### config.mk
export PLATFORM = asap7
export DESIGN_NAME = writeback_stage
export DESIGN_NICKNAME = d
export VERILOG_FILES = /design/src/rtl/mips_pkg.sv /design/src/rtl/mux2_w.sv /design/src/rtl/writeback_stage.sv
export SDC_FILE = /design/constraint.sdc
export NUM_CORES = 1
export LEC_CHECK = 0
export ABC_AREA = 0
export ABC_CLOCK_PERIOD_IN_PS = 385
export BUFFER_PORTS_ARGS = -buffer_cell BUFx2_ASAP7_75t_R
export CAP_MARGIN = 20
export CORE_UTILIZATION = 33
export CORNER = BC
export DETAILED_ROUTE_END_ITERATION = 7
export GPL_ROUTABILITY_DRIVEN = 0
export SYNTH_ARGS = -nofsm -noshare
export SYNTH_HDL_FRONTEND = slang
export SYNTH_SLANG_ARGS = --single-unit
### constraint.sdc
# times in ps, capacitances in fF
create_clock -name CLK -period 385 [get_ports CLK]
set_clock_uncertainty 10 [all_clocks]
set_input_delay 38.5 -clock CLK [delete_from_list [all_inputs] [get_ports CLK]]
set_output_delay 38.5 -clock CLK [all_outputs]
set_load 3 [all_outputs]
### src/rtl/mips_pkg.sv
// Shared MIPS core constants and the MEM/WB control bundle.
package mips_pkg;
  localparam int DATA_W     = 32;
  localparam int REG_ADDR_W = 5;

  localparam logic [REG_ADDR_W-1:0] REG_ZERO = '0;

  typedef struct packed {
    logic                  valid;
    logic                  regwrite;
    logic                  memtoreg;
    logic [REG_ADDR_W-1:0] wreg;
  } memwb_ctl_t;
endpackage

### src/rtl/mux2_w.sv
// Parameterised 2:1 mux; purely combinational, no backpressure.
module mux2_w #(
  parameter int W = 32
) (
  input  logic [W-1:0] d0,
  input  logic [W-1:0] d1,
  input  logic         sel,
  output logic [W-1:0] y
);
  assign y = sel ? d1 : d0;
endmodule

### src/rtl/writeback_stage.sv
// MEM/WB pipeline register with write-back result selection and retire counter.
// Latency 1 cycle M->W; StallW holds all state, FlushW loads a bubble (flush wins).
import mips_pkg::*;

module writeback_stage #(
  parameter int DATA_W     = mips_pkg::DATA_W,
  parameter int REG_ADDR_W = mips_pkg::REG_ADDR_W,
  parameter int CNT_W      = 32
) (
  input  logic                  CLK,
  input  logic                  Reset,
  input  logic                  StallW,
  input  logic                  FlushW,
  input  logic                  ValidM,
  input  logic                  RegWriteM,
  input  logic                  MemtoRegM,
  input  logic [REG_ADDR_W-1:0] WriteRegM,
  input  logic [DATA_W-1:0]     ReadDataM,
  input  logic [DATA_W-1:0]     ALUOutM,
  output logic                  ValidW,
  output logic                  RegWriteW,
  output logic [REG_ADDR_W-1:0] WriteRegW,
  output logic [DATA_W-1:0]     ResultW,
  output logic [CNT_W-1:0]      RetireCount
);
  memwb_ctl_t        ctl_q;
  logic [DATA_W-1:0] rdata_q;
  logic [DATA_W-1:0] alu_q;
  logic [CNT_W-1:0]  cnt_q;

  always_ff @(posedge CLK or negedge Reset) begin
    if (!Reset) begin
      ctl_q   <= '0;
      rdata_q <= '0;
      alu_q   <= '0;
      cnt_q   <= '0;
    end else if (FlushW) begin
      ctl_q   <= '0;
      rdata_q <= '0;
      alu_q   <= '0;
    end else if (!StallW) begin
      ctl_q.valid    <= ValidM;
      ctl_q.regwrite <= RegWriteM;
      ctl_q.memtoreg <= MemtoRegM;
      ctl_q.wreg     <= WriteRegM;
      rdata_q        <= ReadDataM;
      alu_q          <= ALUOutM;
      if (ValidM)
        cnt_q <= cnt_q + CNT_W'(1);
    end
  end

  mux2_w #(.W(DATA_W)) u_result_mux (
    .d0  (alu_q),
    .d1  (rdata_q),
    .sel (ctl_q.memtoreg),
    .y   (ResultW)
  );

  // Bubbles and writes to $0 never reach the register file or forwarding logic.
  assign RegWriteW   = ctl_q.regwrite & ctl_q.valid & (ctl_q.wreg != REG_ZERO);
  assign WriteRegW   = ctl_q.wreg;
  assign ValidW      = ctl_q.valid;
  assign RetireCount = cnt_q;
endmodule

Word level (Yosys, flattened, before mapping)

Cells that the tools add are included.

Muxes and demuxes: 7
Bitwise logic cells: 4
Reductions and logical operators: 2
Eq/ne operators: 1
$add $sub $neg: 1

Operators by type and width:

| operator                                              | count |
|---|---|
| 2-to-1 mux 32 bit                                     | 5 |
| adder 32 x 1 -> 32 bit, second input constant         | 1 |
| 2-to-1 mux 8 bit                                      | 2 |
| nonzero test 5 bit                                    | 1 |
| AND reduction 3 bit                                   | 1 |
| bitwise AND 1 bit                                     | 2 |
| inequality test 2 x 1 -> 1 bit, second input constant | 1 |
| NOT 1 bit                                             | 2 |

Register bits after elaboration: 104

Depth between registers and ports, before layout

Gate-level depths: netlist of the first run.

Depth in word-level cells: 2
Depth in mapped cells: 6
Gate-level depth less buffers: 4

Hierarchy

From an unflattened synthesis of the first run, not the netlist that was laid out.

Cell total of the unflattened synthesis: 612
Area, all modules: 84.404 µm²

By module, submodules not included:

| module          | times used | cells an instance | area each (µm²) | seq. area each (µm²) |
|---|---|---|---|---|
| writeback_stage | 1          | 541               | 77.522          | 39.424 |
| mux2_w          | 1          | 71                | 6.882           | 0.000 |

Worst setup path before layout of the first run

OpenSTA, ideal clock, no wires.

Path kind: register -> register
Start: register cnt_q[5] (netlist: RetireCount[5])
End: register cnt_q[27] (netlist: RetireCount[27])
Period minus slack after synthesis: 213.4 ps
Library setup time: 15.4 ps
Setup slack: 171.6 ps
Stages on the path, launching flop included: 6
Arrival: 187.9 ps
Path buffers: 1
Cell sequence: DFFASRHQNx1 > OR5x1 > OR4x1 > BUFx3 > OR5x1 > XNOR2x1

Cells in the longest elaborated chain, start to end: 1

RTL lines:

| element                  | RTL line              | source |
|---|---|---|
| start: declaration       | writeback_stage.sv:29 | `logic [CNT_W-1:0] cnt_q;` |
| start signal: assignment | writeback_stage.sv:49 | `cnt_q <= cnt_q + CNT_W'(1);` |
| adder 32 x 1 -> 32 bit   | writeback_stage.sv:49 |  |

No other way between the ends.
A chain may end at the register's enable or synchronous reset.

Worst setup path after layout of the first run

Start: register ctl_q[5] (netlist bit)
End: output ResultW[18]

Cells in the longest elaborated chain, start to end: 1

RTL lines:

| element            | RTL line              | source |
|---|---|---|
| start: declaration | writeback_stage.sv:26 | `memwb_ctl_t ctl_q;` |
| 2-to-1 mux 32 bit  | mux2_w.sv:10          | `assign y = sel ? d1 : d0;` |
| end: declaration   | writeback_stage.sv:23 | `output logic [DATA_W-1:0] ResultW,` |

No other way between the ends.

==> results of run 1 <==
-- sequential cells by signal, indices dropped and copies added, names as in the netlist --
signal / count
ValidW: 1
ctl_q: 2
alu_q: 32
RetireCount: 32
WriteRegW: 5
rdata_q: 32
-- worst max-delay path: cells and delay by family (launching register included) --
family	cells	cell delay [ps]
flops	1	74
simple gates	1	22
buf+inv	2	56
compound gates	1	18
-- synth_stat cells (all sizes together) --
library cell  count
AND2            108
AND3              1
AND4              1
AND5              1
AO21             71
BUF              40
DFFASRHQN       104
INV              74
NAND2            33
NOR2             37
OA21             33
OA211             1
OR2               6
OR3              16
OR4              21
OR5              15
TIEHI             1
XNOR2            31
-- per-layer routing --
metal	part of all wire	track usage	vias to the layer above	wire (um)
M1	-	-	2363	-
M2	0.41	0.168	3267	754
M3	0.47	0.136	316	859
M4	0.078	0.0215	89	141
M5	0.034	0.0200	0	62
M6	0	0	0	0
M7	0	0	-	0
-- cells by family (layout without fill, tap and decap cells) --
kind of cell / after synthesis / count (layout) / synth area share
other: 1 / 104 / 0.000532
xor gates and xnor gates: 31 / 31 / 0.0619
and+or+nand+nor: 239 / 239 / 0.264
buffers and inverters: 114 / 313 / 0.0754
AOI/OAI and AO/OA: 105 / 105 / 0.118
DFF: 104 / 104 / 0.480
-- timing repair --
| item | 4_1_cts | 5_1_grt |
|---|---|---|
| setup buffers | 0 | 0 |
| endpoints found under the hold margin | 69 | 1 |
| setup endpoints to repair | 0 | 0 |
| hold buffers | 69 | 1 |
-- per-stage QoR --
stage          hold WS [ps]  instance area [um^2]
3_3_place_gp           40.5                  98.6
3_5_place_dp           40.3                  98.6
2_1_floorplan          11.6                  86.6
6_report              -5.94                   106
5_1_grt                1.40                   106
4_1_cts               0.195                   106
-- final cells by class --
| type | count | area, um^2 |
|---|---|---|
| Fill cell | 1307 | 140 |
| Sequential cell | 104 | 39.4 |
| Clock inverter | 7 | 1.36 |
| Multi-Input combinational cell | 375 | 36.5 |
| Clock buffer | 9 | 0.919 |
| Inverter | 74 | 3.25 |
| Timing Repair Buffer | 223 | 16.7 |
| Tie cell | 104 | 4.55 |
| Tap cell | 116 | 3.38 |
-- worst paths after layout --
check                           slack [ps]              end             from
worst max-delay path                   100      ResultW[18]         ctl_q[5]
worst min-delay path                    -6       rdata_q[7]            Reset
worst max register to register         125  RetireCount[31]   RetireCount[1]
worst min register to register          41  RetireCount[26]  RetireCount[26]
max in group asynchronous              267      rdata_q[24]            Reset
min in group CLK                         7       rdata_q[7]     ReadDataM[7]
-- power by group through the flow --
stage,clock [W],combinational (W),sequential (W)
after floorplan,0,0.000185,0.000347
after global placement,0,0.000249,0.000357
after detailed placement,0,0.000249,0.000358
after CTS,0.000243,0.000266,0.000349
after global routing,0.000254,0.000277,0.000351
final,0.000238,0.000263,0.000349
==> run_results.csv, run 1 <==
group,metric,value,unit
outcome,status,"finished, violations left",
outcome,violations,"negative hold slack",
power_and_ir_drop,powerDensity,8010,nW/um^2
logic_synthesis,ys_seq_elements,104,
power_and_ir_drop,p_int,0.000521,W
job,max_cap_violations,0,
timing,period_share,0.740,
logic_synthesis,avgSynthCellArea,0.138,um^2
power_and_ir_drop,clockPowerShare,0.280,
logic_synthesis,synth_area_leader_cell,"DFFASRHQNx1",
logic_synthesis,synth_warnings,1,
clock_network,cts_sinks,104,
global_route,grt_pass1_vias,5767,
global_route,grtUsageTotal,0.0703,
floorplanning,fp.dieH,17.8,um
layout,final_common_cell,"BUFx2",
timing,max_slew_margin,0.470,
clock_network,cts_tree,"built",
power_and_ir_drop,power,0.000850,W
timing,slew_violations,0,
layout,final_cell_mix,"BUFx2, AND2x2, DFFASRHQNx1, TIEHIx1, INVx1",
logic_synthesis,synth_top_area_frac,0.480,
drt,wl,1.82,mm
global_route,grt_start_max_net_pins,67,
critical_path,crit_arrival,236,ps
floorplanning,start_util,0.334,
critical_path,cp-end-kind,"output port",
clock_network,htree_num_levels,3,
hold_path,hold_class,"in2async",
floorplanning,die_area,316,um^2
critical_path,slowest_stage,"DFFASRHQNx1",
layout,nets,967,
place,portBuffers,146,
drt,dr.pass1.iters,4,
clock_network,cts_resized,0,
timing,worstMarginPinSlew,170,ps
drt,wire_per_inst,1.80,um
power_and_ir_drop,swShare,0.386,
critical_path,critical_path.max_stage_delay,74,ps
timing,whs,-5.94,ps
critical_path,startpoint_type,"flip-flop",
critical_path,required,337,ps
layout,post-route-util,0.431,
timing,setup_tns,0,ps
clock_network,cts_buffer_depth,2,
clock_network,cts_root_buf,"BUFx4",
logic_synthesis,yosysSeqAreaShare,0.480,
place,dp_worst_setup_slack,134,ps
layout,area_delta_synth_final,29.1,%
global_route,grt_overflow,0,
clock_network,clk_pin_slew,30,ps
logic_synthesis,syn-cell-area,82.1,um^2
drt,first_iter_violations,109,
place,post-dp-hpwl,1.26,mm
power_and_ir_drop,leakage,51.9,nW
floorplanning,core_region_area,246,um^2
layout,final_cells,1012,
floorplanning,die_w,17.8,um
drt,remaining_drc_errors,0,
clock_network,numCtsBuffers,9,
power_and_ir_drop,seq_power_share,0.410,
layout,n_antenna_cell,0,
timing,setup_ws,100,ps
clock_network,insertion_delay,52,ps
critical_path,crit_path_max_fanout,56,
critical_path,path_cells,"BUFx6f, NAND2x1, OA21x2, BUFx2",
drt,drtAntennaViolNets,0,
drt,avgViaCountPerCell,5.96,
power_and_ir_drop,p_switching,0.000328,W
power_and_ir_drop,combPwrFrac,0.310,
critical_path,worstRegToRegCells,4,
timing,fin_crit,285,ps
floorplanning,ios,147,
timing,max_freq,3.51,GHz
place,dp.cells,926,
critical_path,critical_path_class,"reg2out",
floorplanning,placementRows,58,
logic_synthesis,synth_cells,594,
drt,num_vias,6035,
timing,rsz0062_at_grt,"false",
power_and_ir_drop,ir_drop,2.27,mV
global_route,grt_pass1_wl,2.88,mm
timing,hold_viol,3,
timing,finalSetupViolations,0,
layout,drive_above_1_share,0.459,
logic_synthesis,synth.distinct_cells,20,
logic_synthesis,synthTopCellsByArea,"DFFASRHQNx1, AND2x2, AO21x1",
Power figures use the tool's default switching activity.
==> inputs of run 2 (changes only) <==
ABC_CLOCK_PERIOD_IN_PS = 246   (was 385)
clock period = 246 ps   (was 385 ps; I/O delays follow)
==> run_results.csv, run 2 (synthesis results as in run 1) <==
group,metric,value,unit
timing,worstMarginPinSlew,79.6,ps
critical_path,crit_arrival,200,ps
power_and_ir_drop,p_int,0.000868,W
hold_path,hold_class,"in2async",
floorplanning,fp.dieH,17.8,um
timing,rsz0062_at_grt,"false",
timing,whs,2.24,ps
drt,avgViaCountPerCell,5.90,
critical_path,crit_path_max_fanout,46,
place,post-dp-hpwl,1.31,mm
timing,fin_crit,235,ps
critical_path,required,211,ps
critical_path,reg2reg_slack,18,ps
clock_network,numCtsBuffers,9,
clock_network,htree_num_levels,3,
timing,max_slew_margin,0.751,
critical_path,cp-end-kind,"output port",
place,portBuffers,146,
drt,wire_per_inst,1.72,um
clock_network,cts_root_buf,"BUFx4",
drt,num_vias,6482,
timing,period_share,0.954,
clock_network,cts_tree,"built",
power_and_ir_drop,p_switching,0.000516,W
timing,finalSetupViolations,0,
drt,remaining_drc_errors,0,
floorplanning,ios,147,
global_route,grt_start_max_net_pins,59,
layout,final_common_cell,"BUFx2",
clock_network,clk_pin_slew,27,ps
power_and_ir_drop,ir_drop,4.14,mV
global_route,grt_pass1_vias,6243,
floorplanning,core_region_area,246,um^2
critical_path,critical_path_class,"reg2out",
timing,slew_violations,0,
clock_network,insertion_delay,53,ps
drt,drtAntennaViolNets,0,
power_and_ir_drop,seq_power_share,0.382,
power_and_ir_drop,combPwrFrac,0.338,
clock_network,cts_sinks,104,
drt,dr.pass1.iters,3,
place,dp.cells,937,
critical_path,startpoint_type,"flip-flop",
clock_network,cts_resized,0,
layout,n_antenna_cell,0,
job,max_cap_violations,0,
global_route,grt_overflow,0,
global_route,grtUsageTotal,0.0737,
layout,area_delta_synth_final,37.0,%
layout,final_cells,1099,
drt,first_iter_violations,100,
clock_network,cts_buffer_depth,2,
floorplanning,die_area,316,um^2
outcome,status,"finished clean",
layout,final_cell_mix,"BUFx2, AND2x2, DFFASRHQNx1, TIEHIx1, INVx1",
drt,wl,1.89,mm
layout,drive_above_1_share,0.507,
power_and_ir_drop,leakage,56.3,nW
timing,setup_tns,0,ps
timing,hold_viol,0,
floorplanning,start_util,0.334,
global_route,grt_pass1_wl,3.05,mm
power_and_ir_drop,swShare,0.373,
floorplanning,placementRows,58,
floorplanning,die_w,17.8,um
clock_network,postCtsSetupBuffers,0,
timing,max_freq,4.26,GHz
layout,nets,1054,
power_and_ir_drop,powerDensity,12300,nW/um^2
power_and_ir_drop,clockPowerShare,0.280,
## run 2: worst max-delay path: stages (launching register included)
cell and delay, ps:
DFFASRHQNx1 49, BUFx6f 26, NAND2x1 22, OA21x2 18
BUFx2 16
## run 2: timing repair
action                                  in CTS  in global routing
endpoints found under the setup margin       0                  0
hold buffers                               146                  0
hold endpoints to repair                    91                  0
## run 2: per-layer routing
metal / vias up / routed length [um] / track usage
M4: 84 / 145 / 0.0191
M6: 0 / 0 / 0
M7: - / 0 / 0
M1: 2540 / - / -
M5: 0 / 80 / 0.0249
M3: 333 / 899 / 0.145
M2: 3525 / 768 / 0.173
## run 2: path summary, 6_finish.rpt
kind | start | to | cells after the start
max in group asynchronous | Reset | RetireCount[31] | 4
min in group CLK | FlushW | RetireCount[1] | 4
max | ctl_q[5] | ResultW[26] | 4
min | Reset | alu_q[4] | 4
min reg2reg | RetireCount[26] | RetireCount[26] | 2
max reg2reg | RetireCount[6] | RetireCount[23] | 4
## run 2: cell type report
type / count / area (um^2)
clock buffers: 10 / 1.15
multi-input cells: 375 / 36.5
clock inverters: 6 / 1.11
fillers: 1336 / 134
tie cells: 104 / 4.55
flip-flops and latches: 104 / 39.4
inverters: 74 / 3.25
repair buffers: 310 / 23.2
well taps: 116 / 3.38
## run 2: per-stage QoR
step	total power, W	util	instance area, um^2	worst slack, ps
after floorplan	0.000834	-	86.6	32.6
after global placement	0.000962	0.405	99.7	25.3
after detailed placement	0.000962	0.405	99.7	24.2
after CTS	0.00140	0.457	113	14.9
after global routing	0.00144	0.457	113	2.78
final	0.00138	0.457	113	11.4
## run 2: power by group through the flow
stage | Sequential [W] | Clock (W) | Combinational (W)
finish | 0.000528 | 0.000388 | 0.000468
global route | 0.000532 | 0.000414 | 0.000492
CTS | 0.000528 | 0.000396 | 0.000472
detailed placement | 0.000542 | 0 | 0.000420
global placement | 0.000541 | 0 | 0.000421
floorplan | 0.000544 | 0 | 0.000290
==> inputs of run 3 (changes only) <==
CTS_BUF_LIST = BUFx16f_ASAP7_75t_R   (was default)
==> run_results.csv, run 3 (synthesis results as in run 1) <==
group,metric,value,unit
timing,setup_ws,19.2,ps
layout,final_common_cell,"BUFx2",
critical_path,critical_path_class,"reg2reg",
critical_path,required,262,ps
timing,period_share,0.922,
timing,worstMarginPinSlew,83.8,ps
power_and_ir_drop,swShare,0.340,
drt,first_iter_violations,117,
floorplanning,core_region_area,246,um^2
global_route,use_m4,0.0217,
power_and_ir_drop,p_int,0.00106,W
hold_path,hold_class,"in2reg",
critical_path,crit_path_max_fanout,9,
timing,hold_viol,0,
global_route,grtUsageTotal,0.0719,
global_route,use_m3,0.140,
layout,fillers,1330,
timing,max_freq,4.41,GHz
clock_network,htree_num_levels,3,
clock_network,numCtsBuffers,9,
timing,slew_violations,0,
global_route,grt_overflow,0,
floorplanning,start_util,0.334,
drt,avgViaCountPerCell,6.01,
drt,wire_per_inst,1.83,um
clock_network,cts_sinks,104,
power_and_ir_drop,seq_power_share,0.330,
power_and_ir_drop,ir_drop,5.86,mV
global_route,grt_pass1_vias,5784,
timing,max_slew_margin,0.738,
place,portBuffers,146,
power_and_ir_drop,leakage,54.3,nW
critical_path,cpMostUsedCell,"OR5x1",
critical_path,worst_path_dominant_cell_family,"simple AND/OR/NAND/NOR gates",
critical_path,slowest_stage,"OR4x1",
global_route,grt_start_max_net_pins,59,
power_and_ir_drop,p_switching,0.000548,W
layout,final_cell_mix,"BUFx2, AND2x2, DFFASRHQNx1, TIEHIx1, INVx1",
drt,num_vias,6057,
timing,setup_tns,0,ps
drt,remaining_drc_errors,0,
global_route,grt_pass1_wl,2.92,mm
floorplanning,ios,147,
critical_path,cp-end-kind,"flip-flop",
critical_path,startpoint_type,"flip-flop",
place,dp_worst_setup_slack,24.2,ps
layout,ff_latch_area,39.4,um^2
clock_network,postCtsSetupBuffers,0,
drt,wl,1.85,mm
power_and_ir_drop,power,0.00161,W
drt,drtAntennaViolNets,0,
outcome,status,"finished clean",
layout,drive_above_1_share,0.456,
critical_path,reg2reg_slack,19,ps
clock_network,cts_buffer_depth,2,
power_and_ir_drop,powerDensity,15000,nW/um^2
power_and_ir_drop,clockPowerShare,0.399,
floorplanning,placementRows,58,
floorplanning,die_w,17.8,um
clock_network,clk_pin_slew,13,ps
place,placed_cell_area,99.7,um^2
global_route,busiest_layer,"M2",
layout,n_antenna_cell,0,
layout,area_delta_synth_final,31.1,%
drt,dr.pass1.iters,3,
layout,multiInputGateArea,36.5,um^2
floorplanning,fp.dieH,17.8,um
clock_network,insertion_delay,41,ps
global_route,grtUsagem2,0.169,
critical_path,cp_num_buf_inv,0,
timing,finalSetupViolations,0,
critical_path,critical_path.max_stage_delay,51,ps
timing,whs,0.755,ps
layout,nets,963,
layout,final_area,108,um^2
place,post-dp-hpwl,1.31,mm
clock_network,cts_tree,"built",
floorplanning,die_area,316,um^2
job,max_cap_violations,0,
timing,rsz0062_at_grt,"false",
timing,fin_crit,227,ps
clock_network,cts_root_buf,"BUFx16f",
clock_network,cts_resized,0,
critical_path,crit_arrival,243,ps
power_and_ir_drop,combPwrFrac,0.271,
critical_path,path_cells,"OR5x1, OR4x1, OR5x1, XNOR2x1",
run 3: changes by cell type in the layout (fill, tap and decap cells not counted):
cell / before / now
BUFx4: 9 / 0
INVx2: 1 / 2
BUFx2: 292 / 201
BUFx12: 1 / 0
BUFx16f: 0 / 9
run 3: what timing repair did:
action	in CTS	in global routing
hold buffers	53	2
setup endpoints to repair	0	0
endpoints found under the hold margin	69	2
run 3: layout make-up:
class                   count  area share
clock buffers               9      0.0268
clock inverters             7      0.0108
inverters                  74      0.0302
multi-input cells         375       0.339
flip-flops and latches    104       0.366
well taps                 116      0.0314
tie cells                 104      0.0422
repair buffers            219       0.154
run 3: per-layer routing:
| layer | vias up | wire [um] |
|---|---|---|
| M1 | 2358 | - |
| M2 | 3300 | 769 |
| M3 | 310 | 861 |
| M4 | 89 | 141 |
| M5 | 0 | 77 |
| M6 | 0 | 0 |
| M7 | - | 0 |
run 3: through the flow:
step,util,std cells
after detailed placement,0.405,937
after global routing,0.438,1008
after CTS,0.437,1006
final,0.438,1008
after floorplan,-,697
after global placement,0.405,937
run 3: tightest hold or removal path: stages:
cell	delay, ps
BUFx2	11
AO21x1	13
AND2x2	13
run 3: worst paths after layout:
check / start / to / cells after the start
worst max-delay path: RetireCount[6] / RetireCount[23] / 4
worst min-delay path: ReadDataM[31] / rdata_q[31] / 3
worst max register to register: RetireCount[6] / RetireCount[23] / 4
worst min register to register: RetireCount[26] / RetireCount[26] / 2
max in group asynchronous: Reset / RetireCount[31] / 3
min in group asynchronous: Reset / rdata_q[7] / 3
run 3: power groups by stage:
| stage | registers, W | logic [W] | clock network (W) |
|---|---|---|---|
| after CTS | 0.000533 | 0.000440 | 0.000652 |
| after global placement | 0.000541 | 0.000421 | 0 |
| after global routing | 0.000536 | 0.000459 | 0.000671 |
| after floorplan | 0.000544 | 0.000290 | 0 |
| final | 0.000533 | 0.000437 | 0.000643 |
| after detailed placement | 0.000542 | 0.000420 | 0 |
